<file path="config.mk">
export PLATFORM = ihp-sg13g2
export DESIGN_NAME = alu_writeback
export DESIGN_NICKNAME = d
export VERILOG_FILES = /design/src/rtl/alu_pkg.sv /design/src/rtl/sync_bit.sv /design/src/rtl/alu_writeback.sv
export SDC_FILE = /design/constraint.sdc
export NUM_CORES = 1
export LEC_CHECK = 0
export CAP_MARGIN = 30
export CORE_MARGIN = 20
export CORE_UTILIZATION = 48
export DETAILED_ROUTE_END_ITERATION = 12
export DONT_BUFFER_PORTS = 1
export PLACE_DENSITY = 0.63
export SYNTH_ARGS = -nofsm -noshare
export SYNTH_HDL_FRONTEND = slang
export SYNTH_SLANG_ARGS = --single-unit
</file>
<file path="constraint.sdc">
create_clock -name clk -period 2 [get_ports clk]
set_input_delay 0.1 -clock clk [delete_from_list [all_inputs] [get_ports clk]]
set_output_delay 0.1 -clock clk [all_outputs]
set_load 0.1 [all_outputs]
</file>
<file path="src/rtl/alu_pkg.sv">
// Shared field positions, CPSR flag indices and FSM state encoding for the ALU writeback slice.
package alu_pkg;

    localparam int unsigned RD_LSB   = 12;
    localparam int unsigned RN_LSB   = 16;
    localparam int unsigned S_BIT    = 20;
    localparam int unsigned WBRN_BIT = 21;

    localparam int unsigned FLAG_N = 31;
    localparam int unsigned FLAG_Z = 30;
    localparam int unsigned FLAG_C = 29;
    localparam int unsigned FLAG_V = 28;

    localparam logic [3:0] PC_INDEX = 4'd15;

    typedef enum logic [2:0] {
        StIdle,
        StWaitLow,
        StWaitHigh,
        StCapture,
        StWriteRd,
        StWriteRn,
        StCommit
    } wb_state_e;

    function automatic logic [3:0] reg_field(input logic [31:0] src_dst, input int unsigned lsb);
        return src_dst[lsb +: 4];
    endfunction

endpackage

</file>
<file path="src/rtl/sync_bit.sv">
// Multi-flop synchroniser bringing one asynchronous level into the local clock domain.
module sync_bit #(
    parameter int unsigned SYNC_STAGES = 2
) (
    input  logic i_clk,
    input  logic i_rst_n,
    input  logic i_d,
    output logic o_q
);

    logic [SYNC_STAGES-1:0] r_ff;

    always_ff @(posedge i_clk or negedge i_rst_n) begin
        if (!i_rst_n) begin
            r_ff <= '0;
        end else begin
            r_ff <= {r_ff[SYNC_STAGES-2:0], i_d};
        end
    end

    assign o_q = r_ff[SYNC_STAGES-1];

endmodule

</file>
<file path="src/rtl/alu_writeback.sv">
// Writeback stage: requests ALU results over the toggle/ready handshake and commits them
// to the register-file write port, the PC redirect and the CPSR flags.
module alu_writeback
    import alu_pkg::*;
#(
    parameter int unsigned SYNC_STAGES = 2,
    parameter int unsigned TIMEOUT     = 64,
    parameter int unsigned RETIRE_W    = 16
) (
    input  logic                clk,
    input  logic                resetN,
    input  logic                run,
    input  logic                readyIn,
    input  logic [31:0]         dataIn1,
    input  logic [31:0]         dataIn2,
    input  logic [31:0]         cpsrIn,
    input  logic                wIn,
    input  logic [31:0]         srcDstIn,
    output logic                triggerOut,
    output logic                regWrEn,
    output logic [3:0]          regWrAddr,
    output logic [31:0]         regWrData,
    input  logic                regWrStall,
    output logic [31:0]         cpsrOut,
    output logic                pcWrEn,
    output logic [31:0]         pcWrData,
    output logic [RETIRE_W-1:0] retired,
    output logic                busy,
    output logic                error
);

    localparam int unsigned TMO_W = (TIMEOUT > 2) ? $clog2(TIMEOUT) : 1;

    wb_state_e           r_state;
    wb_state_e           w_state_next;
    logic                r_trigger;
    logic                r_error;
    logic [TMO_W-1:0]    r_tmo;
    logic [31:0]         r_data1;
    logic [31:0]         r_data2;
    logic [3:0]          r_flags_in;
    logic                r_w;
    logic [3:0]          r_rd;
    logic [3:0]          r_rn;
    logic                r_s;
    logic                r_wbrn;
    logic [3:0]          r_flags;
    logic [RETIRE_W-1:0] r_retired;

    logic w_ready_sync;
    logic w_fire;
    logic w_tmo_hit;
    logic w_timeout;
    logic w_waiting;
    logic w_unused;

    sync_bit #(
        .SYNC_STAGES(SYNC_STAGES)
    ) u_sync_ready (
        .i_clk  (clk),
        .i_rst_n(resetN),
        .i_d    (readyIn),
        .o_q    (w_ready_sync)
    );

    assign w_fire    = (r_state == StIdle) && run && !r_error;
    assign w_waiting = (r_state == StWaitLow) || (r_state == StWaitHigh);
    assign w_tmo_hit = (r_tmo == TMO_W'(TIMEOUT - 1));

    always_comb begin
        w_state_next = r_state;
        w_timeout    = 1'b0;
        unique case (r_state)
            StIdle: begin
                if (w_fire) w_state_next = StWaitLow;
            end
            StWaitLow: begin
                if (!w_ready_sync) w_state_next = StWaitHigh;
                else if (w_tmo_hit) w_timeout = 1'b1;
            end
            StWaitHigh: begin
                if (w_ready_sync) w_state_next = StCapture;
                else if (w_tmo_hit) w_timeout = 1'b1;
            end
            StCapture: begin
                if (wIn) w_state_next = StWriteRd;
                else if (srcDstIn[WBRN_BIT]) w_state_next = StWriteRn;
                else w_state_next = StCommit;
            end
            StWriteRd: begin
                if (!regWrStall) w_state_next = r_wbrn ? StWriteRn : StCommit;
            end
            StWriteRn: begin
                if (!regWrStall) w_state_next = StCommit;
            end
            StCommit: begin
                w_state_next = StIdle;
            end
            default: begin
                w_state_next = StIdle;
            end
        endcase
        if (w_timeout) w_state_next = StIdle;
    end

    always_ff @(posedge clk or negedge resetN) begin
        if (!resetN) begin
            r_state    <= StIdle;
            r_trigger  <= 1'b0;
            r_error    <= 1'b0;
            r_tmo      <= '0;
            r_data1    <= '0;
            r_data2    <= '0;
            r_flags_in <= '0;
            r_w        <= 1'b0;
            r_rd       <= '0;
            r_rn       <= '0;
            r_s        <= 1'b0;
            r_wbrn     <= 1'b0;
            r_flags    <= '0;
            r_retired  <= '0;
        end else begin
            r_state <= w_state_next;
            if (w_fire) r_trigger <= ~r_trigger;
            if (w_timeout) r_error <= 1'b1;
            // Timeout budget restarts on every state entry.
            if (w_state_next != r_state) begin
                r_tmo <= '0;
            end else if (w_waiting) begin
                r_tmo <= r_tmo + 1'b1;
            end
            if (r_state == StCapture) begin
                r_data1    <= dataIn1;
                r_data2    <= dataIn2;
                r_flags_in <= cpsrIn[FLAG_N:FLAG_V];
                r_w        <= wIn;
                r_rd       <= reg_field(srcDstIn, RD_LSB);
                r_rn       <= reg_field(srcDstIn, RN_LSB);
                r_s        <= srcDstIn[S_BIT];
                r_wbrn     <= srcDstIn[WBRN_BIT];
            end
            if (r_state == StCommit) begin
                if (r_s) r_flags <= r_flags_in;
                r_retired <= r_retired + 1'b1;
            end
        end
    end

    always_comb begin
        regWrEn   = 1'b0;
        regWrAddr = '0;
        regWrData = '0;
        if (r_state == StWriteRd) begin
            regWrEn   = 1'b1;
            regWrAddr = r_rd;
            regWrData = r_data1;
        end else if (r_state == StWriteRn) begin
            regWrEn   = 1'b1;
            regWrAddr = r_rn;
            regWrData = r_data2;
        end
    end

    // The PC strobe fires only in the cycle the Rd write actually completes.
    assign pcWrEn     = (r_state == StWriteRd) && r_w && (r_rd == PC_INDEX) && !regWrStall;
    assign pcWrData   = pcWrEn ? r_data1 : '0;
    assign triggerOut = r_trigger;
    assign cpsrOut    = {r_flags, 28'h0};
    assign retired    = r_retired;
    assign busy       = (r_state != StIdle);
    assign error      = r_error;

    assign w_unused = ^{cpsrIn[FLAG_V-1:0], srcDstIn[31:WBRN_BIT+1], srcDstIn[RD_LSB-1:0]};

endmodule
</file>
## Word level (Yosys, flattened, before mapping)

Cells that the tools add are included.

- Input port bits: 134
- Register bits after elaboration: 112
- Word-level logic and storage cells: 62
- Output and inout bits: 121

- Reduce and logical (&&, ||, !) cells: 12
- Equal/unequal tests: 9
- Add/subtract/negate cells: 2
- Bitwise logic cells: 1
- Muxes and demuxes: 23

Operators by type and width:

| kind | count |
|---|---|
| $mux W32 | 3 |
| $mux W3 | 6 |
| $pmux W3 S6 | 1 |
| $add A16 B1 Y16 const B | 1 |
| $mux W6 | 2 |
| $eq A3 B3 Y1 const B | 3 |
| $mux W4 | 2 |
| $add A6 B1 Y6 const B | 1 |
| $eq A3 B2 Y1 const B | 2 |
| $eq A6 B6 Y1 const B | 1 |
| $mux W2 | 3 |
| $logic_and A1 B1 Y1 | 5 |
| $mux W1 | 5 |
| $eq A4 B4 Y1 const B | 1 |
| $eq A3 B1 Y1 const B | 1 |
| $logic_not A3 Y1 | 1 |
| $ne A3 B3 Y1 | 1 |
| $reduce_bool A3 Y1 | 1 |
| $logic_not A1 Y1 | 2 |
| $pmux W1 S2 | 1 |
| $reduce_and A2 Y1 | 1 |
| $reduce_bool A2 Y1 | 1 |
| $logic_or A1 B1 Y1 | 1 |
| $not A1 Y1 | 1 |

## Longest topological paths before layout

Gate-level depths: netlist of the first run.

- Word-level depth: 8
- Depth in mapped cells: 11
- Depth with buffers taken out: 7

## Hierarchy

Synthesis of the first run repeated with hierarchy kept, for this count alone.

- Cells, all modules: 522
- Area, all modules: 9988.2 um2

Modules (own cells, without submodules):

| module | cells each | sequential area each (um2) | times used | area an instance (um2) |
|---|---|---|---|---|
| alu_writeback | 520 | 5388.8 | 1 | 9890.2 |
| sync_bit | 2 | 98.0 | 1 | 98.0 |

## Least setup slack after synthesis of the first run

OpenSTA, ideal clock, no wires.

- Path kind: register -> register
- From: register r_retired[1], in the netlist retired[1]
- To: register r_retired[15], in the netlist retired[15]
- Library setup time: 0.137 ns
- Path slack: 0.088 ns
- Arrival: 1.775 ns
- Path buffers: 2
- Data required time: 1.863 ns
- Clock period less this slack: 1.912 ns
- Stages on the path, launching flop included: 10
- Cell sequence: dfrbpq_1 nand3_1 nor4_2 and4_1 buf_8 and4_1 buf_8 nand4_1 or2_1 xnor2_1

- Longest elaborated chain between the ends: 1

RTL lines:

| what | RTL line | text |
|---|---|---|
| start: declaration | alu_writeback.sv:48 | `logic [RETIRE_W-1:0] r_retired;` |
| start signal: assignment | alu_writeback.sv:144 | `r_retired <= r_retired + 1'b1;` |
| $add A16 B1 Y16 | alu_writeback.sv:144 |  |

No other way between the ends.
A chain may end at the register's enable or synchronous reset.

## Final worst setup path of the first run

- From: register r_state[0]
- To: output port pcWrData[16]

- Longest elaborated chain between the ends: 5

RTL lines:

| what | RTL line | text |
|---|---|---|
| start: declaration | alu_writeback.sv:34 | `wb_state_e r_state;` |
| start signal: assignment | alu_writeback.sv:108 | `r_state <= StIdle;` |
| start signal: assignment | alu_writeback.sv:123 | `r_state <= w_state_next;` |
| $eq A3 B3 Y1 | alu_writeback.sv:165 | `assign pcWrEn = (r_state == StWriteRd) && r_w && (r_rd == PC_INDEX) && !regWrStall;` |
| $logic_and A1 B1 Y1 (3 in series) | alu_writeback.sv:165 |  |
| $mux W32 | alu_writeback.sv:166 | `assign pcWrData = pcWrEn ? r_data1 : '0;` |
| end: declaration | alu_writeback.sv:26 | `output logic [31:0] pcWrData,` |

No other way between the ends.

==> impl_metrics.yaml, run 1 <==
global_routing:
  grt_max_degree: 75
  track_usage_pct: 9.15
  grt-ovfl-total: 0
  antenna_found_initial: 0
  grt_pass1_vias: 4531
  grt_pass1_wl_um: 34600
yosys:
  syn_inst: 522
  synthTopCellsByCount: "dfrbpq_1 (112), mux2_1 (86), buf_1 (57)"
  synthFlopType: "dfrbpq_1"
  synth_seq_area_share_pct: 54.9
  avgSynthCellArea_um2: 19.1
  ys_ff_latch: 112
  syn_area_mm2: 0.00999
  synth_top_area_cell: "dfrbpq_1"
  ys_types: 27
  yosys_warnings: 1
  synth_area_leaders: "dfrbpq_1 (55%), mux2_1 (16%), buf_1 (4.1%)"
  synth.top_cell.area_share_pct: 54.9
  yosysMostFrequentCell: "dfrbpq_1"
critical_path:
  end_kind: "output pin"
  path_max_fanout: 8
  cp_data_required_time_ps: 1900
  start_kind: "flop"
  worstPathCellList: "buf_1, nor2_2, nand3_1, nor3_2, buf_4, buf_1, buf_1, and2_1, buf_8"
  crit_top_cell: "buf_1"
  crit_slowest_cell: "dfrbpq_1"
  path_buf_inv: 5
  max_stage_delay_ps: 190
  cp.arrival_ps: 1690
  cp_top_family: "buffers and inverters"
  crit_type: "flop to output pin"
pwr:
  combPwrFrac_pct: 33.3
  vdd_ir_drop_max_mv: 5.38
  p_sw_w: 0.00317
  switching_share_pct: 31.6
  p_seq_share_pct: 48.6
  p_int_w: 0.00687
  power.density_mw_per_mm2: 754
  p_clk_share_pct: 18.1
  p_leak_nw: 564
layout:
  nets: 859
  antennaDiodeCount: 0
  fin_util_pct: 66.1
  drive_above_1_share_pct: 10.5
  areaGrowthSynthToFinish_pct: 33.3
outcome:
  violations: "hold timing, fanout limit"
  status: "complete, but fails checks"
placement:
  hpwl_um: 17000
  portBuffers: 0
  place_congestion: 0.580
routing:
  vias_per_cell: 5.82
  drc_errors: 0
  wl_per_cell_um: 32.4
  drt-initial-drc-count: 188
  first_pass_iters: 4
  wl_um: 23400
  metal2_length_um: 12500
  dr_wl_metal4_um: 298
  wl_metal3_um: 10600
  vias: 4211
  antenna_left: 0
timing:
  rsz0062_at_grt: "no"
  fin_crit_sh_pct: 89.3
  slew_violations: 0
  worst_pin_slew_ps: 516
  fin_skew_ps: 6.61
  max_freq_mhz: 560
  finalHoldViolations: 73
  holdWs_ps: -73.1
  max_slew_margin_pct: 79.4
  final-setup-viol-count: 0
  period_minus_slack_ps: 1790
  drv_fanout: 1
  fin_setup_tns_ps: 0
cts:
  clock_latency_ps: 300
  cts_inserted_buffers: 17
  path_clk_slew_ps: 30
  cts_setup_buffers: 0
  clock-sinks: 112
  htree_num_levels: 4
  root_buffer: "buf_8"
  tritoncts: "done"
  clockBufferDepth: 2
floorplanning:
  ioPinCount: 255
  num_rows: 37
  die_h_um: 184
  die_area_mm2: 0.0339
  core_mm2: 0.0201
  start_util_pct: 49.6
  die_w_um: 184
  taps: 0
min_path:
  hold_class: "input port to asynchronous set/reset pin"
run:
  cap_violations: 0
==> through the flow <==
step	worst slack, ps	hold WS (ps)	area [µm²]	std cells	total power [W]
after floorplan	87.8	132	10200	549	0.00749
after global placement	327	133	11100	617	0.00800
after detailed placement	272	132	11100	617	0.00808
after CTS	33.2	9.98	13200	716	0.0100
after global routing	11.2	34.0	13300	723	0.0104
final	213	-73.1	13300	723	0.0100
==> placed cells by master, fill, tap and decap left out <==
cell type	n
xnor2_1	14
nor3_2	1
nor2b_1	11
buf_16	16
nand2_1	49
or2_1	1
nand2b_1	41
nor2_2	1
and4_1	2
mux2_1	86
o21ai_1	6
buf_2	23
a21o_1	3
buf_8	33
nand4_1	2
inv_1	10
buf_1	82
nand3_1	10
dfrbpq_1	112
a21oi_1	45
nand3b_1	3
buf_4	1
nor3_1	3
nor4_2	1
and3_1	1
nor2_1	10
dlygate4sd3_1	82
or3_1	1
and2_1	36
xor2_1	7
a22oi_1	2
tielo	28
==> power groups by stage <==
stage          clock network [W]  logic (W)  registers [W]
6_report                 0.00181    0.00335        0.00488
5_1_grt                  0.00191    0.00358        0.00496
4_1_cts                  0.00184    0.00331        0.00488
3_5_place_dp                   0    0.00318        0.00490
3_3_place_gp                   0    0.00312        0.00488
2_1_floorplan                  0    0.00258        0.00491
==> cell type report <==
type                       count  area [µm²]
fill                         881        6830
sequential                   112        5490
multi-input combinational    336        3900
timing repair buffer         220        2910
clock buffer                  17         749
tie                           28         203
inverter                      10        54.4
==> flip-flops by register name (all words and copies together), names as in the netlist, 2 cells and up <==
| name | cells |
|---|---|
| r_data2 | 32 |
| retired | 16 |
| r_flags | 4 |
| r_data1 | 32 |
| r_rn | 4 |
| r_flags_in | 4 |
| r_state | 3 |
| r_rd | 4 |
| r_tmo | 6 |
| u_sync_ready.r_ff | 2 |
==> repair_timing <==
| item | 4_1_cts | 5_1_grt |
|---|---|---|
| hold endpoints to repair | 120 | 0 |
| hold buffers | 82 | 0 |
| setup endpoints to repair | 8 | 16 |
| gates resized for setup | 1 | 6 |
==> worst reg2reg max path, stage delays in order, from the launching register on <==
cell and delay [ps]:
dfrbpq_1 190, buf_1 150, buf_1 170, nand2b_1 130
o21ai_1 110, nand3b_1 250, nand3_1 220, mux2_1 240
a22oi_1 100, nor2_1 50
==> path summary, 6_finish.rpt <==
path                                           startpoint                             end  slack, ps  depth (start not counted)
max reg2reg                          r_state[0]$_DFF_PN0_            r_tmo[0]$_DFFE_PN0P_        270                          9
min in group clk                               regWrStall            r_state[1]$_DFF_PN0_         60                          3
max in group asynchronous                          resetN             r_rd[1]$_DFFE_PN0P_        980                          4
max                                  r_state[0]$_DFF_PN0_                    pcWrData[16]        210                          9
min reg2reg                u_sync_ready.r_ff[0]$_DFF_PN0_  u_sync_ready.r_ff[1]$_DFF_PN0_        200                          0
min                                                resetN         r_data2[29]$_DFFE_PN0P_        -70                          0
==> layer usage <==
metal,global-route usage (%),part of all wire [%]
Metal3,14.3,45
Metal5,0,0
Metal4,0,1.3
Metal2,23.3,53
==> logic make-up (layout without fill, tap and decap cells) <==
| group | after synthesis | count (layout) | share of synthesized area, % |
|---|---|---|---|
| compound gates | 56 | 56 | 5.23 |
| buf+inv | 73 | 247 | 6.01 |
| simple gates | 173 | 173 | 15.1 |
| flops | 112 | 112 | 54.9 |
| other cells | 1 | 28 | 0.0727 |
| xor+xnor | 21 | 21 | 3.05 |
| mux | 86 | 86 | 15.6 |
Note: power is estimated with default switching activity, not from simulation.
==> run 2: changes to the inputs <==
--- a/config.mk
+++ b/config.mk
@@ -10,7 +10,7 @@
 export CORE_UTILIZATION = 48
 export DETAILED_ROUTE_END_ITERATION = 12
 export DONT_BUFFER_PORTS = 1
-export PLACE_DENSITY = 0.63
+export PLACE_DENSITY = 0.65
 export SYNTH_ARGS = -nofsm -noshare
 export SYNTH_HDL_FRONTEND = slang
 export SYNTH_SLANG_ARGS = --single-unit
==> impl_metrics.yaml, run 2 (synthesized netlist as in run 1, its figures left out) <==
global_routing:
  track_usage_pct: 9.20
  antenna_found_initial: 0
  grt_pass1_wl_um: 34400
  grt_pass1_vias: 4471
  grt-ovfl-total: 0
  grt_max_degree: 53
placement:
  place_area_mm2: 0.0112
  place_congestion: 0.579
  pre_cts_slack_ps: 321
  hpwl_um: 17100
  portBuffers: 0
run:
  cap_violations: 0
critical_path:
  end_kind: "output pin"
  worstPathCellList: "buf_2, buf_1, buf_1, buf_1, nand2_1, a21oi_1, buf_1"
  cp.arrival_ps: 1750
  r2r-end: "r_tmo[2]$_DFFE_PN0P_"
  start_kind: "flop"
  crit_type: "flop to output pin"
  r2r_cells: 8
  reg2reg_from: "r_state[2]$_DFF_PN0_"
  r2r_slack_ps: 290
  path_max_fanout: 8
  crit_slowest_cell: "buf_1"
  cp_data_required_time_ps: 1900
  max_stage_delay_ps: 380
  crit_top_cell: "buf_1"
routing:
  antenna_left: 0
  first_pass_iters: 4
  metal2_length_um: 12600
  dr_wl_metal4_um: 722
  wl_um: 24100
  drt-initial-drc-count: 205
  vias_per_cell: 5.83
  wl_per_cell_um: 32.6
  vias: 4314
  wl_metal3_um: 10900
  drc_errors: 0
min_path:
  hold_end: "r_state[1]$_DFF_PN0_"
  worstHoldStart: "regWrStall"
  hold_class: "input port to flop"
  hold_depth: 3
timing:
  period_minus_slack_ps: 1850
  max_slew_margin_pct: 79.5
  finalHoldViolations: 0
  drv_fanout: 1
  max_freq_mhz: 542
  fin_skew_ps: 10.4
  final-setup-viol-count: 0
  fin_crit_sh_pct: 92.3
  final_critical_path_setup_slack_ps: 155
  worst_pin_slew_ps: 515
  slew_violations: 0
cts:
  cts_inserted_buffers: 17
  path_clk_slew_ps: 30
  htree_num_levels: 4
  cts_setup_buffers: 0
  clockBufferDepth: 2
  tritoncts: "done"
  clock_latency_ps: 300
  clock-sinks: 112
  root_buffer: "buf_8"
layout:
  finish.instance_area_mm2: 0.0135
  layout_commonest_cell: "dfrbpq_1"
  regArea_mm2: 0.00549
  fillers: 858
  antennaDiodeCount: 0
  drive_above_1_share_pct: 11.6
  areaGrowthSynthToFinish_pct: 35.1
  final_cell_mix: "dfrbpq_1 (112), mux2_1 (86), dlygate4sd3_1 (86)"
  multi_input_area_mm2: 0.00390
  nets: 876
outcome:
  violations: "fanout limit"
  status: "complete, but fails checks"
floorplanning:
  ioPinCount: 255
  core_mm2: 0.0201
  die_h_um: 184
  start_util_pct: 49.6
  die_area_mm2: 0.0339
  die_w_um: 184
  taps: 0
  num_rows: 37
pwr:
  vdd_ir_drop_max_mv: 11.0
  p_leak_nw: 554
  power.density_mw_per_mm2: 748
[run 2: timing repair]
| action | CTS | global route |
|---|---|---|
| hold endpoints to repair | 133 | 0 |
| gates resized for setup | 0 | 14 |
| endpoints found under the setup margin | 0 | 35 |
| hold buffers | 86 | 0 |
[run 2: through the flow]
| stage | power (W) | hold slack [ps] | TNS, ps | utilization (%) | std cells |
|---|---|---|---|---|---|
| floorplan | 0.00749 | 132 | 0 | - | 549 |
| global placement | 0.00802 | 133 | 0 | 55.4 | 619 |
| detailed placement | 0.00809 | 133 | 0 | 55.4 | 619 |
| CTS | 0.0101 | 48.2 | 0 | 66.1 | 722 |
| global route | 0.0105 | 58.7 | -23.5 | 67.0 | 740 |
| finish | 0.0101 | 69.1 | 0 | 67.0 | 740 |
[run 2: power by group]
part | total [W] | switching, W | internal, W
logic | 0.00340 | 0.00202 | 0.00138
clock network | 0.00182 | 0.000623 | 0.00120
registers | 0.00488 | 0.000553 | 0.00433
[run 2: how the worst max path moves through the flow]
| stage | startpoint | end | cells after the start | slack [ps] |
|---|---|---|---|---|
| 3_5_place_dp | r_state[2]$_DFF_PN0_ | retired[15]$_DFFE_PN0P_ | 7 | 320 |
| 4_1_cts | r_state[0]$_DFF_PN0_ | regWrData[22] | 9 | 10 |
| 3_3_place_gp | r_state[0]$_DFF_PN0_ | retired[15]$_DFFE_PN0P_ | 7 | 340 |
| 2_1_floorplan | retired[1]$_DFFE_PN0P_ | retired[15]$_DFFE_PN0P_ | 9 | 90 |
| 5_1_grt | r_state[0]$_DFF_PN0_ | regWrData[5] | 9 | -10 |
| 6_report | r_state[0]$_DFF_PN0_ | regWrData[12] | 7 | 150 |
[run 2: layout make-up]
cell class,count,share of cell area (%)
Timing Repair Buffer,237,23.0
Sequential cell,112,40.7
Inverter,10,0.417
Tie cell,28,1.51
Multi-Input combinational cell,336,28.9
Clock buffer,17,5.55
[run 2: layer usage]
| metal | part of all wire [%] | vias up | GRT usage [%] |
|---|---|---|---|
| Metal3 | 45 | 94 | 14.4 |
| Metal4 | 3.0 | 0 | 0 |
| Metal1 | - | 2210 | - |
| Metal2 | 52 | 2010 | 23.4 |
| Metal5 | 0 | - | 0 |
[run 2: critical path: cells and delay by family, from the launching register on]
family                 cells  cell delay [ps]
AOI/OAI and AO/OA          1              100
buffers and inverters      5             1070
DFF                        1              200
and+or+nand+nor            1               70
==> run 3: changes to the inputs <==
--- a/config.mk
+++ b/config.mk
@@ -5,12 +5,12 @@
 export SDC_FILE = /design/constraint.sdc
 export NUM_CORES = 1
 export LEC_CHECK = 0
+export BUFFER_PORTS_ARGS = -buffer_cell sg13g2_buf_2
 export CAP_MARGIN = 30
 export CORE_MARGIN = 20
 export CORE_UTILIZATION = 48
 export DETAILED_ROUTE_END_ITERATION = 12
-export DONT_BUFFER_PORTS = 1
-export PLACE_DENSITY = 0.65
+export PLACE_DENSITY = 0.79
 export SYNTH_ARGS = -nofsm -noshare
 export SYNTH_HDL_FRONTEND = slang
 export SYNTH_SLANG_ARGS = --single-unit
==> impl_metrics.yaml, run 3 (synthesized netlist as in run 1, its figures left out) <==
timing:
  max_freq_mhz: 540
  slew_violations: 0
  worst_pin_slew_ps: 290
  final-setup-viol-count: 0
  drv_fanout: 1
  fin_crit_sh_pct: 92.6
  fin_setup_tns_ps: 0
  max_slew_margin_pct: 88.4
  period_minus_slack_ps: 1850
  finalHoldViolations: 0
  fin_skew_ps: 9.56
  rsz0062_at_grt: "no"
cts:
  root_buffer: "buf_8"
  path_clk_slew_ps: 30
  tritoncts: "done"
  clock_latency_ps: 300
  cts_inserted_buffers: 17
  clockBufferDepth: 2
  htree_num_levels: 4
  clock-sinks: 112
layout:
  final_cell_mix: "buf_2 (148), dfrbpq_1 (112), mux2_1 (86)"
  nets: 957
  drive_above_1_share_pct: 25.2
  layout_commonest_cell: "buf_2"
  multi_input_area_mm2: 0.00390
  regArea_mm2: 0.00549
  antennaDiodeCount: 0
  fillers: 731
  areaGrowthSynthToFinish_pct: 49.8
  fin_util_pct: 74.3
pwr:
  switching_share_pct: 31.8
  power.density_mw_per_mm2: 686
  vdd_ir_drop_max_mv: 13.2
  p_sw_w: 0.00326
  p_seq_share_pct: 46.2
  p_int_w: 0.00699
  combPwrFrac_pct: 35.9
  p_leak_nw: 508
  p_clk_share_pct: 17.9
global_routing:
  antenna_found_initial: 0
  grt_pass1_vias: 4836
  grt_max_degree: 17
  grt-ovfl-total: 0
  track_usage_pct: 9.87
  grt_pass1_wl_um: 37100
routing:
  first_pass_iters: 4
  drt-initial-drc-count: 291
  drc_errors: 0
  vias: 4706
  metal2_length_um: 14800
  wl_um: 25800
  wl_per_cell_um: 31.5
  vias_per_cell: 5.73
  wl_metal3_um: 9950
  antenna_left: 0
  dr_wl_metal4_um: 1030
floorplanning:
  core_mm2: 0.0201
  die_h_um: 184
  start_util_pct: 49.6
  num_rows: 37
  die_w_um: 184
  taps: 0
  die_area_mm2: 0.0339
  ioPinCount: 255
critical_path:
  start_kind: "flop"
  cp_data_required_time_ps: 1900
  path_max_fanout: 8
  crit_type: "flop to output pin"
  end_kind: "output pin"
  cp.arrival_ps: 1750
placement:
  place_congestion: 0.562
  portBuffers: 176
  hpwl_um: 18600
outcome:
  violations: "fanout limit"
  status: "complete, but fails checks"
run:
  cap_violations: 0
min_path:
  hold_class: "input port to flop"
[run 3: power groups by stage]
stage / combinational, W / sequential [W] / clock (W)
2_1_floorplan: 0.00258 / 0.00491 / 0
3_3_place_gp: 0.00341 / 0.00472 / 0
3_5_place_dp: 0.00350 / 0.00476 / 0
4_1_cts: 0.00360 / 0.00474 / 0.00186
5_1_grt: 0.00389 / 0.00482 / 0.00194
6_report: 0.00368 / 0.00474 / 0.00184
[run 3: per-layer routing]
layer   GRT usage, %  vias to the layer above  part of all wire [%]
Metal5             0                        -                     0
Metal4         0.628                        0                   4.0
Metal3          13.4                      120                    39
Metal2          27.2                     2215                    57
Metal1             -                     2371                     -
[run 3: worst paths after layout]
| check | slack [ps] | end | depth (start not counted) | start |
|---|---|---|---|---|
| max | 150 | regWrData[18] | 8 | r_state[0]$_DFF_PN0_ |
| min in group asynchronous | 50 | retired[3]$_DFFE_PN0P_ | 1 | resetN |
| max in group asynchronous | 1330 | r_data2[17]$_DFFE_PN0P_ | 4 | resetN |
| min reg2reg | 190 | u_sync_ready.r_ff[1]$_DFF_PN0_ | 0 | u_sync_ready.r_ff[0]$_DFF_PN0_ |
| max reg2reg | 240 | r_tmo[2]$_DFFE_PN0P_ | 9 | r_state[0]$_DFF_PN0_ |
| min | 20 | r_data1[3]$_DFFE_PN0P_ | 2 | dataIn1[3] |
[run 3: worst max-delay path: stages, from the launching register on]
cell and delay (ps):
dfrbpq_1 250, buf_2 160, buf_2 140, buf_1 170, buf_1 200, buf_2 160, nand2_1 60, a21oi_1 80
buf_2 240
[run 3: area by class of cell]
cell class | count | share of cell area [%]
flip-flops and latches | 112 | 36.7
inverters | 10 | 0.376
tie cells | 28 | 1.36
clock buffers | 17 | 5.01
multi-input cells | 336 | 26.1
repair buffers | 318 | 30.5
[run 3: what timing repair did]
action	CTS	global route
endpoints found under the setup margin	22	25
hold endpoints to repair	66	10
gates resized for setup	4	6
pin swaps	0	1
hold buffers	66	10
setup buffers	0	4
[run 3: through the flow]
step,std cells,hold WS [ps],setup WS (ps),power [W],cell area (µm²)
after detailed placement,724,188,214,0.00825,12900
after global routing,821,10.0,14.5,0.0107,15000
after floorplan,549,132,87.8,0.00749,10200
final,821,16.5,149,0.0103,15000
after global placement,724,187,248,0.00813,12900
after CTS,807,1.77,29.2,0.0102,14700
